This design was run with a modified .lib file in place of the original IHP SG13G2 PDK's. Gate delays, capacitances and power were changed (see the excerpt below), so these are not the results of the original IHP SG13G2. The PDK's .lef, .gds and wire RC files are unchanged.

`src/rtl/mmac_pkg.sv`:
```
// Shared types and constants for the matrix MAC operand loader.
// Element geometry defaults live here so the loader and its buffers agree on sizes.
package mmac_pkg;

  localparam int VAR_WIDTH = 8;
  localparam int M_SIZE    = 4;
  localparam int ELEM_CNT  = M_SIZE * M_SIZE;
  localparam int CNT_WIDTH = $clog2(ELEM_CNT);

  typedef enum logic [2:0] {
    IDLE,
    LOAD_A,
    LOAD_B,
    ISSUE,
    WAIT
  } loader_state_t;

  typedef logic [VAR_WIDTH-1:0] elem_t;

endpackage

```
`src/rtl/mmac_elem_buf.sv`:
```
// One matrix worth of element registers with a single indexed write port.
// The whole array is presented as a flat row-major vector, element k at [k*VAR_WIDTH +: VAR_WIDTH].
module mmac_elem_buf
  import mmac_pkg::*;
(
  input  logic                          clk,
  input  logic                          rst_n,
  input  logic                          wr_en,
  input  logic [CNT_WIDTH-1:0]          wr_idx,
  input  elem_t                         wr_data,
  output logic [ELEM_CNT*VAR_WIDTH-1:0] flat
);

  elem_t mem [ELEM_CNT];

  always_ff @(posedge clk or negedge rst_n) begin
    if (!rst_n) begin
      for (int i = 0; i < ELEM_CNT; i++) begin
        mem[i] <= '0;
      end
    end else if (wr_en) begin
      mem[wr_idx] <= wr_data;
    end
  end

  always_comb begin
    flat = '0;
    for (int i = 0; i < ELEM_CNT; i++) begin
      flat[i*VAR_WIDTH +: VAR_WIDTH] = mem[i];
    end
  end

endmodule

```
`src/rtl/mmac_loader.sv`:
```
// Streams 2*M_SIZE*M_SIZE elements into operand matrices A then B, pulses mac_start,
// and holds the operands stable until the MAC reports done.
//
// Handshake: an element transfers on a rising edge where in_valid && in_ready are both
// high; in_ready depends only on state (never on in_valid), and flush drops that element.
module mmac_loader #(
  parameter int VAR_WIDTH = mmac_pkg::VAR_WIDTH,
  parameter int M_SIZE    = mmac_pkg::M_SIZE
) (
  input  logic                              clk,
  input  logic                              rst_n,
  input  logic                              flush,
  input  logic                              in_valid,
  output logic                              in_ready,
  input  logic [VAR_WIDTH-1:0]              in_data,
  output logic [M_SIZE*M_SIZE*VAR_WIDTH-1:0] mat_a,
  output logic [M_SIZE*M_SIZE*VAR_WIDTH-1:0] mat_b,
  output logic                              mac_start,
  input  logic                              mac_done,
  output logic                              busy,
  output mmac_pkg::loader_state_t           dbg_state
);

  import mmac_pkg::*;

  localparam logic [CNT_WIDTH-1:0] LAST_IDX = CNT_WIDTH'(ELEM_CNT - 1);

  loader_state_t        state, state_nxt;
  logic [CNT_WIDTH-1:0] cnt, cnt_nxt;
  logic                 wr_a, wr_b;

  always_ff @(posedge clk or negedge rst_n) begin
    if (!rst_n) begin
      state <= IDLE;
      cnt   <= '0;
    end else begin
      state <= state_nxt;
      cnt   <= cnt_nxt;
    end
  end

  // flush overrides everything, including a same-cycle transfer.
  always_comb begin
    state_nxt = state;
    cnt_nxt   = cnt;
    wr_a      = 1'b0;
    wr_b      = 1'b0;
    if (flush) begin
      state_nxt = LOAD_A;
      cnt_nxt   = '0;
    end else begin
      case (state)
        IDLE: state_nxt = LOAD_A;
        LOAD_A: begin
          if (in_valid) begin
            wr_a    = 1'b1;
            cnt_nxt = cnt + 1'b1;
            if (cnt == LAST_IDX) begin
              state_nxt = LOAD_B;
              cnt_nxt   = '0;
            end
          end
        end
        LOAD_B: begin
          if (in_valid) begin
            wr_b    = 1'b1;
            cnt_nxt = cnt + 1'b1;
            if (cnt == LAST_IDX) begin
              state_nxt = ISSUE;
              cnt_nxt   = '0;
            end
          end
        end
        ISSUE: state_nxt = WAIT;
        WAIT: begin
          if (mac_done) begin
            state_nxt = LOAD_A;
          end
        end
        default: state_nxt = IDLE;
      endcase
    end
  end

  assign in_ready  = (state == LOAD_A) || (state == LOAD_B);
  assign mac_start = (state == ISSUE);
  assign busy      = (state == ISSUE) || (state == WAIT);
  assign dbg_state = state;

  mmac_elem_buf u_buf_a (
    .clk     (clk),
    .rst_n   (rst_n),
    .wr_en   (wr_a),
    .wr_idx  (cnt),
    .wr_data (in_data),
    .flat    (mat_a)
  );

  mmac_elem_buf u_buf_b (
    .clk     (clk),
    .rst_n   (rst_n),
    .wr_en   (wr_b),
    .wr_idx  (cnt),
    .wr_data (in_data),
    .flat    (mat_b)
  );

endmodule
```
`config.mk`:
```
export PLATFORM = ihp-sg13g2
export DESIGN_NAME = mmac_loader
export DESIGN_NICKNAME = d
export VERILOG_FILES = /design/src/rtl/mmac_pkg.sv /design/src/rtl/mmac_elem_buf.sv /design/src/rtl/mmac_loader.sv
export SDC_FILE = /design/constraint.sdc
export NUM_CORES = 1
export LEC_CHECK = 0
export BUFFER_PORTS_ARGS = -buffer_cell sg13g2_buf_2
export CORE_MARGIN = 17
export CORE_UTILIZATION = 25
export CTS_CLUSTER_DIAMETER = 150
export DETAILED_ROUTE_END_ITERATION = 8
export LIB_FILES = /design/modified/sg13g2_stdcell_typ_1p20V_25C.lib
export PLACE_DENSITY = 0.52
export SYNTH_ARGS = -nofsm -noshare
export SYNTH_HDL_FRONTEND = slang
export SYNTH_HIERARCHICAL = 1
export SYNTH_SLANG_ARGS = --single-unit
```
`constraint.sdc`:
```
create_clock -name clk -period 0.8 [get_ports clk]
set_input_delay 0.08 -clock clk [delete_from_list [all_inputs] [get_ports clk]]
set_output_delay 0.08 -clock clk [all_outputs]
set_load 0.02 [all_outputs]
```
`ihp-sg13g2_excerpts/config.mk`:
```
# Excerpt of ihp-sg13g2/config.mk
# A value set with ?= is a default, which the design's own settings replace.
export DONT_USE_CELLS += \
sg13g2_lgcp_1 \
sg13g2_sighold \
sg13g2_slgcp_1 \
sg13g2_dfrbp_2
export IO_PLACER_V ?= Metal2
export IO_PLACER_H ?= Metal3
export CORE_MARGIN ?= 17.5
export PLACE_DENSITY ?= 0.65
export MIN_ROUTING_LAYER    ?= Metal2
export MAX_ROUTING_LAYER    ?= Metal5
```
`ihp-sg13g2_excerpts/tech.lef`:
```
# Excerpt of ihp-sg13g2/lef/sg13g2_tech.lef
LAYER Metal2
  TYPE ROUTING ;
  DIRECTION VERTICAL ;
  PITCH 0.48 ;
  WIDTH 0.20 ;
END Metal2
LAYER Metal3
  TYPE ROUTING ;
  DIRECTION HORIZONTAL ;
  PITCH 0.42 ;
  WIDTH 0.20 ;
END Metal3
LAYER Metal4
  TYPE ROUTING ;
  DIRECTION VERTICAL ;
  PITCH 0.48 ;
  WIDTH 0.20 ;
END Metal4
LAYER Metal5
  TYPE ROUTING ;
  DIRECTION HORIZONTAL ;
  PITCH 0.42 ;
  WIDTH 0.20 ;
END Metal5
# Excerpt of ihp-sg13g2/lef/sg13g2_stdcell.lef
SITE CoreSite
  CLASS CORE ;
  SIZE 0.48 BY 3.78 ;
END CoreSite
```
`ihp-sg13g2_excerpts/setRC.tcl`:
```
# Excerpt of ihp-sg13g2/setRC.tcl
# Resistance in kohm and capacitance in pF, per um of wire. Final timing uses extracted values instead.
set_layer_rc -layer Metal2 -resistance 2.53519E-03 -capacitance 1.69121E-04
set_layer_rc -layer Metal3 -resistance 1.54329E-03 -capacitance 1.82832E-04
set_layer_rc -layer Metal4 -resistance 6.31424E-04 -capacitance 1.66454E-04
set_layer_rc -layer Metal5 -resistance 6.84051E-04 -capacitance 8.57431E-05
set_wire_rc -signal -resistance 2.07259E-03 -capacitance 1.73072E-04
set_wire_rc -clock -resistance 2.48603E-03 -capacitance 1.44812E-04
```
`ihp-sg13g2_excerpts/modified/cells.lib`:
```
/* Modified .lib (not the original IHP SG13G2 values) */
/* An excerpt, not the whole library; the values are the modified ones that the flow read. It holds,
   for a selection of cell families, the type with the most total area after synthesis. Some cells
   of the worst setup path after synthesis are included. Some of that path's arcs have their delay
   table, with only the index points near the path's slews and loads. Of an arc's conditions, only
   those that set its delay on the path are kept. Further tables are examples, with their first few
   index points only. Everything else is left out. */
/* /design/modified/sg13g2_stdcell_typ_1p20V_25C.lib (modified) */
library (sg13g2_stdcell_typ_1p20V_25C) {
  delay_model : table_lookup;
  capacitive_load_unit (1,pf);
  leakage_power_unit : "1pW";
  time_unit : "1ns";
  voltage_unit : "1V";
  input_threshold_pct_fall : 50;
  input_threshold_pct_rise : 50;
  nom_voltage : 1.2;
  output_threshold_pct_fall : 50;
  output_threshold_pct_rise : 50;
  slew_lower_threshold_pct_fall : 20;
  slew_lower_threshold_pct_rise : 20;
  slew_upper_threshold_pct_fall : 80;
  slew_upper_threshold_pct_rise : 80;
  power_lut_template (POWER_7x7ds1) {
    variable_1 : input_transition_time;
    variable_2 : total_output_net_capacitance;
  }
  lu_table_template (TIMING_DELAY_7x7ds1) {
    variable_1 : input_net_transition;
    variable_2 : total_output_net_capacitance;
  }
  power_lut_template (passive_POWER_7x1ds1) {
    variable_1 : input_transition_time;
  }
  cell (sg13g2_a21oi_1) {
    area : 9.072;
    cell_leakage_power : 128.214;
    pin (Y) {
      direction : "output";
      function : "!((A1*A2)+B1)";
      timing () {
        related_pin : "A1";
        timing_sense : negative_unate;
        timing_type : combinational;
        cell_rise (TIMING_DELAY_7x7ds1) {
          index_1 ("0.0186, 0.0966, 0.174");
          index_2 ("0.001, 0.0234, 0.039");
          values ( \
            "0.0520703, 0.19836, 0.298297", \
            "0.0806391, 0.23439, 0.334797", \
            "0.0962776, 0.264682, 0.366367" \
          );
        }
      }
    }
    pin (A1) {
      direction : "input";
      capacitance : 0.00289336;
    }
    pin (A2) {
      direction : "input";
      capacitance : 0.00292751;
    }
    pin (B1) {
      direction : "input";
      capacitance : 0.00276316;
    }
  }
  cell (sg13g2_and2_1) {
    area : 9.072;
    cell_leakage_power : 191.278;
    pin (X) {
      direction : "output";
      function : "(A*B)";
      timing () {
        related_pin : "A";
        timing_sense : positive_unate;
        timing_type : combinational;
        cell_rise (TIMING_DELAY_7x7ds1) {
          index_1 ("0.0186, 0.0966");
          index_2 ("0.001, 0.0234");
          values ( \
            "0.0735902, 0.149941", \
            "0.109321, 0.186752" \
          );
        }
      }
    }
    pin (A) {
      direction : "input";
      capacitance : 0.00226288;
    }
    pin (B) {
      direction : "input";
      capacitance : 0.00225715;
    }
  }
  cell (sg13g2_buf_1) {
    area : 7.2576;
    cell_leakage_power : 92.6663;
    pin (X) {
      direction : "output";
      function : "A";
      internal_power () {
        related_pin : "A";
        rise_power (POWER_7x7ds1) {
          index_1 ("0.0186, 0.0966, 0.174");
          index_2 ("0.001, 0.0234, 0.039");
          values ( \
            "0.00342865, 0.00367465, 0.00366833", \
            "0.00326583, 0.00346747, 0.00351355", \
            "0.00328862, 0.00343654, 0.00344171" \
          );
        }
      }
    }
    pin (A) {
      direction : "input";
      capacitance : 0.00165227;
    }
  }
  cell (sg13g2_buf_4) {
    area : 14.5152;
    pin (X) {
      direction : "output";
      function : "A";
      timing () {
        related_pin : "A";
        timing_sense : positive_unate;
        timing_type : combinational;
        cell_fall (TIMING_DELAY_7x7ds1) {
          index_1 ("0.0186, 0.0966, 0.174");
          index_2 ("0.001, 0.0936, 0.156");
          values ( \
            "0.0455846, 0.0924516, 0.118303", \
            "0.0728869, 0.12049, 0.146456", \
            "0.0909032, 0.140029, 0.165972" \
          );
        }
      }
    }
    pin (A) {
      direction : "input";
      capacitance : 0.00270257;
    }
  }
  cell (sg13g2_dfrbpq_1) {
    area : 48.9888;
    cell_leakage_power : 566.673;
    pin (Q) {
      direction : "output";
      function : "IQ";
      timing () {
        related_pin : "CLK";
        timing_sense : non_unate;
        timing_type : rising_edge;
        cell_rise (TIMING_DELAY_7x7ds1) {
          index_1 ("0.0186, 0.0966, 0.174");
          index_2 ("0.001, 0.0234, 0.039, 0.0648");
          values ( \
            "0.112545, 0.15952, 0.190708, 0.242454", \
            "0.139596, 0.186985, 0.218256, 0.269745", \
            "0.158077, 0.20538, 0.236643, 0.288124" \
          );
        }
      }
    }
    pin (CLK) {
      direction : "input";
      capacitance : 0.00288047;
      internal_power () {
        rise_power (passive_POWER_7x1ds1) {
          index_1 ("0.0186, 0.0966");
          values ( \
            "0.0124829, 0.0120464" \
          );
        }
      }
    }
    pin (D) {
      direction : "input";
      capacitance : 0.0014764;
    }
    pin (RESET_B) {
      direction : "input";
      capacitance : 0.00529013;
    }
    ff (IQ,IQN) {
      clear : "RESET_B'";
      clocked_on : "CLK";
      next_state : "D";
    }
  }
  cell (sg13g2_inv_1) {
    area : 5.4432;
    cell_leakage_power : 82.5342;
    pin (Y) {
      direction : "output";
      function : "!(A)";
      timing () {
        related_pin : "A";
        timing_sense : negative_unate;
        timing_type : combinational;
        cell_fall (TIMING_DELAY_7x7ds1) {
          index_1 ("0.0186, 0.0966");
          index_2 ("0.001, 0.0234");
          values ( \
            "0.0200826, 0.0728697", \
            "0.040081, 0.119028" \
          );
        }
      }
    }
    pin (A) {
      direction : "input";
      capacitance : 0.00212191;
    }
  }
  cell (sg13g2_mux2_1) {
    area : 18.144;
    cell_leakage_power : 256.193;
    pin (X) {
      direction : "output";
      function : "(!S*A0)+(S*A1)";
      timing () {
        related_pin : "S";
        timing_sense : negative_unate;
        timing_type : combinational;
        when : "(A0 * !A1)";
        cell_fall (TIMING_DELAY_7x7ds1) {
          index_1 ("0.174, 0.3294, 0.6408");
          index_2 ("0.001, 0.0234");
          values ( \
            "0.14495, 0.194365", \
            "0.167836, 0.217322", \
            "0.201313, 0.250816" \
          );
        }
      }
      internal_power () {
        related_pin : "S";
        rise_power (POWER_7x7ds1) {
          index_1 ("0.0186, 0.0966, 0.174");
          index_2 ("0.001, 0.0234, 0.039");
          values ( \
            "0.00962138, 0.0100248, 0.010054", \
            "0.00952456, 0.00990753, 0.00996944", \
            "0.00949148, 0.00979941, 0.00986471" \
          );
        }
      }
    }
    pin (A0) {
      direction : "input";
      capacitance : 0.0025303;
    }
    pin (A1) {
      direction : "input";
      capacitance : 0.002625;
    }
    pin (S) {
      direction : "input";
      capacitance : 0.00459578;
    }
  }
  cell (sg13g2_nand2b_1) {
    area : 9.072;
    pin (Y) {
      direction : "output";
      function : "!(!A_N*B)";
      timing () {
        related_pin : "B";
        timing_sense : negative_unate;
        timing_type : combinational;
        cell_fall (TIMING_DELAY_7x7ds1) {
          index_1 ("0.0186, 0.0966, 0.174");
          index_2 ("0.001, 0.0234");
          values ( \
            "0.0242275, 0.0848038", \
            "0.0391482, 0.107498", \
            "0.0482726, 0.127252" \
          );
        }
      }
    }
    pin (A_N) {
      direction : "input";
      capacitance : 0.00165921;
    }
    pin (B) {
      direction : "input";
      capacitance : 0.00223877;
    }
  }
  cell (sg13g2_nand3b_1) {
    area : 12.7008;
    cell_leakage_power : 122.417;
    pin (Y) {
      direction : "output";
      function : "!(!A_N*B*C)";
    }
    pin (A_N) {
      direction : "input";
      capacitance : 0.00164469;
    }
    pin (B) {
      direction : "input";
      capacitance : 0.00220009;
    }
    pin (C) {
      direction : "input";
      capacitance : 0.00221248;
    }
  }
  cell (sg13g2_nor2_2) {
    area : 10.8864;
    cell_leakage_power : 242.157;
    pin (Y) {
      direction : "output";
      function : "!(A+B)";
    }
    pin (A) {
      direction : "input";
      capacitance : 0.00580332;
    }
    pin (B) {
      direction : "input";
      capacitance : 0.00560432;
    }
  }
  cell (sg13g2_nor4_1) {
    area : 10.8864;
    pin (Y) {
      direction : "output";
      function : "!(A+B+C+D)";
      timing () {
        related_pin : "C";
        timing_sense : negative_unate;
        timing_type : combinational;
        cell_rise (TIMING_DELAY_7x7ds1) {
          index_1 ("0.0186, 0.0966");
          index_2 ("0.001, 0.0234, 0.039");
          values ( \
            "0.0693183, 0.258829, 0.388981", \
            "0.0863119, 0.277175, 0.407777" \
          );
        }
      }
    }
    pin (A) {
      direction : "input";
      capacitance : 0.00298675;
    }
    pin (B) {
      direction : "input";
      capacitance : 0.003003;
    }
    pin (C) {
      direction : "input";
      capacitance : 0.00297233;
    }
    pin (D) {
      direction : "input";
      capacitance : 0.00283259;
    }
  }
  cell (sg13g2_o21ai_1) {
    area : 9.072;
    cell_leakage_power : 146.902;
    pin (Y) {
      direction : "output";
      function : "!((A1+A2)*B1)";
      timing () {
        related_pin : "A1";
        timing_sense : negative_unate;
        timing_type : combinational;
        cell_rise (TIMING_DELAY_7x7ds1) {
          index_1 ("0.0186, 0.0966");
          index_2 ("0.001, 0.0234, 0.039");
          values ( \
            "0.0668415, 0.223627, 0.330984", \
            "0.0953483, 0.256032, 0.363672" \
          );
        }
      }
    }
    pin (A1) {
      direction : "input";
      capacitance : 0.00316926;
    }
    pin (A2) {
      direction : "input";
      capacitance : 0.00314016;
    }
    pin (B1) {
      direction : "input";
      capacitance : 0.00301705;
    }
  }
  cell (sg13g2_or4_1) {
    area : 14.5152;
    cell_leakage_power : 115.421;
    pin (X) {
      direction : "output";
      function : "(A+B+C+D)";
      timing () {
        related_pin : "A";
        timing_sense : positive_unate;
        timing_type : combinational;
        cell_rise (TIMING_DELAY_7x7ds1) {
          index_1 ("0.0186, 0.0966, 0.174");
          index_2 ("0.001, 0.0234, 0.039");
          values ( \
            "0.055391, 0.112497, 0.148728", \
            "0.0907166, 0.147697, 0.183941", \
            "0.115127, 0.17312, 0.209232" \
          );
        }
      }
    }
    pin (A) {
      direction : "input";
      capacitance : 0.00199264;
    }
    pin (B) {
      direction : "input";
      capacitance : 0.00192281;
    }
    pin (C) {
      direction : "input";
      capacitance : 0.00189758;
    }
    pin (D) {
      direction : "input";
      capacitance : 0.00183436;
    }
  }
  cell (sg13g2_xnor2_1) {
    area : 14.5152;
    cell_leakage_power : 299.941;
    pin (Y) {
      direction : "output";
      function : "!(A^B)";
      timing () {
        related_pin : "A";
        timing_sense : non_unate;
        timing_type : combinational;
        cell_rise (TIMING_DELAY_7x7ds1) {
          index_1 ("0.0186, 0.0966");
          index_2 ("0.001, 0.0234, 0.039");
          values ( \
            "0.0369893, 0.126762, 0.187916", \
            "0.0557177, 0.148636, 0.210038" \
          );
        }
      }
    }
    pin (A) {
      direction : "input";
      capacitance : 0.00567801;
    }
    pin (B) {
      direction : "input";
      capacitance : 0.00513919;
    }
  }
}
```
(results with the modified .lib)
Cells and area after synthesis, for the excerpt's cell types
Instances and area: dfrbpq_1 (number 263, area 12884.1 um2); mux2_1 (number 256, area 4644.9 um2); buf_1 (number 33, area 239.5 um2); nor2_2 (number 18, area 196.0 um2); buf_4 (number 12, area 174.2 um2); xnor2_1 (number 5, area 72.6 um2); nand3b_1 (number 5, area 63.5 um2); nand2b_1 (number 6, area 54.4 um2); nor4_1 (number 3, area 32.7 um2); inv_1 (number 5, area 27.2 um2); or4_1 (number 1, area 14.5 um2); a21oi_1 (number 1, area 9.1 um2); and2_1 (number 1, area 9.1 um2); o21ai_1 (number 1, area 9.1 um2); types not in the excerpt (12) (number 47, area 620.5 um2); all cells (number 657, area 19051.2 um2).

Worst setup path after synthesis, arc by arc
Ideal clock, no wire load.

Path kind: reg-to-reg. Clock arrival at the launching flip-flop: 0.0000 ns.

Arc by arc: dfrbpq_1 (arc CLK -> Q, edge in and out rise -> rise, slew at the input 0.0000 ns, load capacitance 0.0327 pF, cell delay 0.1715 ns, arrival at the output 0.1715 ns); buf_16 (arc A -> X, edge in and out rise -> rise, slew at the input 0.1009 ns, load capacitance 0.0215 pF, cell delay 0.0724 ns, arrival at the output 0.2438 ns); inv_1 (arc A -> Y, edge in and out rise -> fall, slew at the input 0.0170 ns, load capacitance 0.0058 pF, cell delay 0.0309 ns, arrival at the output 0.2747 ns); nor4_1 (arc C -> Y, edge in and out fall -> rise, slew at the input 0.0242 ns, load capacitance 0.0092 pF, cell delay 0.1398 ns, arrival at the output 0.4145 ns); nand2b_1 (arc B -> Y, edge in and out rise -> fall, slew at the input 0.1524 ns, load capacitance 0.0026 pF, cell delay 0.0511 ns, arrival at the output 0.4656 ns); buf_4 (arc A -> X, edge in and out fall -> fall, slew at the input 0.0288 ns, load capacitance 0.0223 pF, cell delay 0.0599 ns, arrival at the output 0.5256 ns); nor4_2 (arc D -> Y, edge in and out fall -> rise, slew at the input 0.0235 ns, load capacitance 0.0371 pF, cell delay 0.2007 ns, arrival at the output 0.7263 ns); mux2_1 (arc S -> X, edge in and out rise -> fall, slew at the input 0.2589 ns, load capacitance 0.0015 pF, cell delay 0.1585 ns, arrival at the output 0.8848 ns).

Arrival: 0.8848 ns. Required time: 0.7142 ns. Path slack: -0.1706 ns.

(results with the modified .lib)
==> results by group <==
Worst setup path
  – Largest stage delay, worst path: 0.12 ns
  – CP Max Fanout: 8
  – Critical-path top delay cell: dfrbpq_2
  – CP required: about 0.91 ns
  – CP Capture Type: flop
  – CP Class: reg -> reg
  – Worst EP arrival: 1.00 ns
  – Type of origin of the critical path: flop
  – Critical-path cell list: nand2b_2, nor4_2, buf_2, buf_1, nand2b_1, buf_2, nor4_2, buf_8, mux2_1

Timing
  – Min Tclk post-route: slightly below 0.9 ns
  – RSZ-0062 raised after global routing: true
  – Final hold vios: 0
  – Layout Skew: about 0.0047 ns
  – Max-slew violation count: 0
  – Slew headroom: 91.9%
  – Final setup viols: 207
  – Highest clock rate: 1120 MHz
  – Final worst setup slack: -0.0898 ns
  – Max-fanout violation count: 0
  – Worst slew pin tran: 0.204 ns
  – Setup TNS: -7.80 ns
  – Final worst-path cycle share: 111%
  – Min Hold Slack: 0.0613 ns

Synthesis
  – Ys Warns: 5
  – Mapped Cells: between 600 and 700
  – Largest area contributor in the netlist: dfrbpq_1
  – Synth top cells by count: 263 x dfrbpq_1, 256 x mux2_1, 33 x buf_1
  – FF+latch count, synth: 263
  – Post-synth top area share: just under 70%
  – Top-count cell post-synth: dfrbpq_1
  – Mapped Area: 0.0191 sq mm
  – Main area contributors after synthesis: dfrbpq_1 68%, mux2_1 24%, buf_1 1.3%
  – Syn_nets: 670
  – Post-synth top flop: dfrbpq_1
  – Seq/Total Area, Yosys: 67.6%
  – Mapped Avg Cell Area: between 20 and 30 sq um
  – Netlist cell types: 26

Global routing
  – Overflow after GRT: 0
  – All-Layer GR Usage: between 6 and 7%
  – Antenna violations before repair: 1
  – First-pass GRT wire length: 68.0 mm
  – Number of global-route vias before repair: 7,653
  – Largest net degree at the start of global routing: 9

Run status
  – Failing checks: setup timing
  – Status: complete, but fails checks

Route
  – Drt via density: 5.81
  – Residual DRC: 0
  – Routed WL per cell: 41.9 um
  – Post-Route WL: roughly 48 mm
  – Via count: 6,655
  – Starting DRT DRC Count: 201
  – 1st-pass router iterations: 4
  – Antenna viol nets, final: 0

Floorplan
  – Die Width: 310 um
  – FP Rows: 72
  – Initial Utilization: about a quarter
  – Core footprint: 0.0750 sq mm
  – Ports: 275
  – Die area: ~0.096 sq mm
  – Well Taps: 0
  – Die Ht: 310 um

CTS
  – Clock root buffer: buf_8
  – CTS tree: built
  – H-tree lvl count: 3
  – Number of buffers created by CTS: 42
  – # clock sinks: 263
  – Clk buf depth: 3
  – Clk slew on worst S/H paths: approximately 0.02 ns
  – Worst-skew pair later-pin latency: 0.19 ns

Placed design
  – Number of port buffers: 274
  – GP Congestion: 0.568
  – Post-place setup slack: -0.0959 ns
  – Placed Area: 0.0226 sq mm
  – Final HPWL DP: 37.5 mm

Cells and area
  – Final #Nets: 1,153
  – Post-route cell area: 0.0254 sq mm
  – Area grow syn2layout: 33.4%
  – Layout fillers: 4,620
  – Antenna cells: 0
  – Fraction of layout cells with a size suffix above 1: between 40% and 50%

Min path
  – Worst hold path type: in -> reg

Run
  – Max-Cap Viols: 0

Power
  – Peak supply drop: 57.2 mV
  – Pwr dens: 1250 mW/mm^2
  – Final Total Pwr: 31,800 uW
  – Cell leakage power: around 5.1 uW
==> metal layers <==
metal	vias up	wire length, um	track usage [%]
Metal1	3493	-	-
Metal2	3145	23100	13.6
Metal3	17	24900	12.1
Metal4	0	56	0
Metal5	-	0	0
==> critical path: cells and delay by family, from the launching register on <==
kind	cells	cell delay [ns]
AND/OR/NAND/NOR	4	0.31
flip-flops	1	0.12
buffers and inverters	4	0.26
multiplexers	1	0.11
==> kinds of logic (layout without fill, tap and decap cells) <==
| family | Yosys count | in the layout | share of synthesized area (%) |
|---|---|---|---|
| xor gates and xnor gates | 5 | 5 | 0.381 |
| and+or+nand+nor | 73 | 73 | 4.40 |
| muxes | 256 | 256 | 24.4 |
| DFF | 263 | 263 | 67.6 |
| buffers and inverters | 58 | 547 | 3.11 |
| AOI/OAI and AO/OA | 2 | 2 | 0.0952 |
==> timing repair <==
action                     4_1_cts  5_1_grt
pin swaps                       24       12
hold buffers                     0        0
setup buffers                   19        9
resized for setup               81       14
setup endpoints to repair      258      258
cloned                           0        0
==> worst paths after layout <==
path / slack [ns] / cells past startpoint / endpoint / start
min in group asynchronous: 0.19 / 2 / dbg_state[1] / rst_n
max in group asynchronous: 0.36 / 4 / u_buf_b/flat[122] / rst_n
hold / removal: 0.06 / 3 / dbg_state[2] / flush
setup / recovery: -0.09 / 9 / u_buf_a/flat[4] / dbg_state[2]
setup reg to reg: -0.09 / 9 / u_buf_a/flat[4] / dbg_state[2]
hold reg to reg: 0.22 / 1 / u_buf_a/flat[43] / u_buf_a/flat[43]
==> area by class of cell <==
class	instances	area [sq um]	area share, %
inverter	5	41.7	0.164
multi-input combinational	336	5600	22.0
sequential	263	12900	50.7
clock buffer	50	2040	8.03
timing repair buffer	492	4840	19.0
==> flip-flops by register name, summed over array words and instances, names as in the netlist <==
signal and flops:
u_buf_a/flat 128, cnt 4, u_buf_b/flat 128, dbg_state 3
==> report_power, final <==
group | internal (uW) | switching, uW
registers | 21200 | 269
logic | 635 | 1080
clock network | 4880 | 3730
total | 26700 | 5080
==> per-stage QoR <==
step,util (%),cells
global route,33.9,1146
CTS,33.7,1139
floorplan,-,657
detailed placement,30.1,1079
global placement,30.1,1079
finish,33.9,1146
==> cells in the final DEF, fill, tap and decap left out, drive strengths merged <==
master,synthesis,routed
or4,1,1
nand2b,7,7
nand3,3,3
nor3,16,16
a21oi,1,1
nor2b,1,1
mux2,256,256
nor4,6,6
and2,1,1
dfrbpq,263,263
nand3b,5,5
nor2,28,28
o21ai,1,1
nand2,5,5
inv,5,5
buf,53,542
xnor2,5,5
Note: power is estimated with default switching activity, not from simulation.
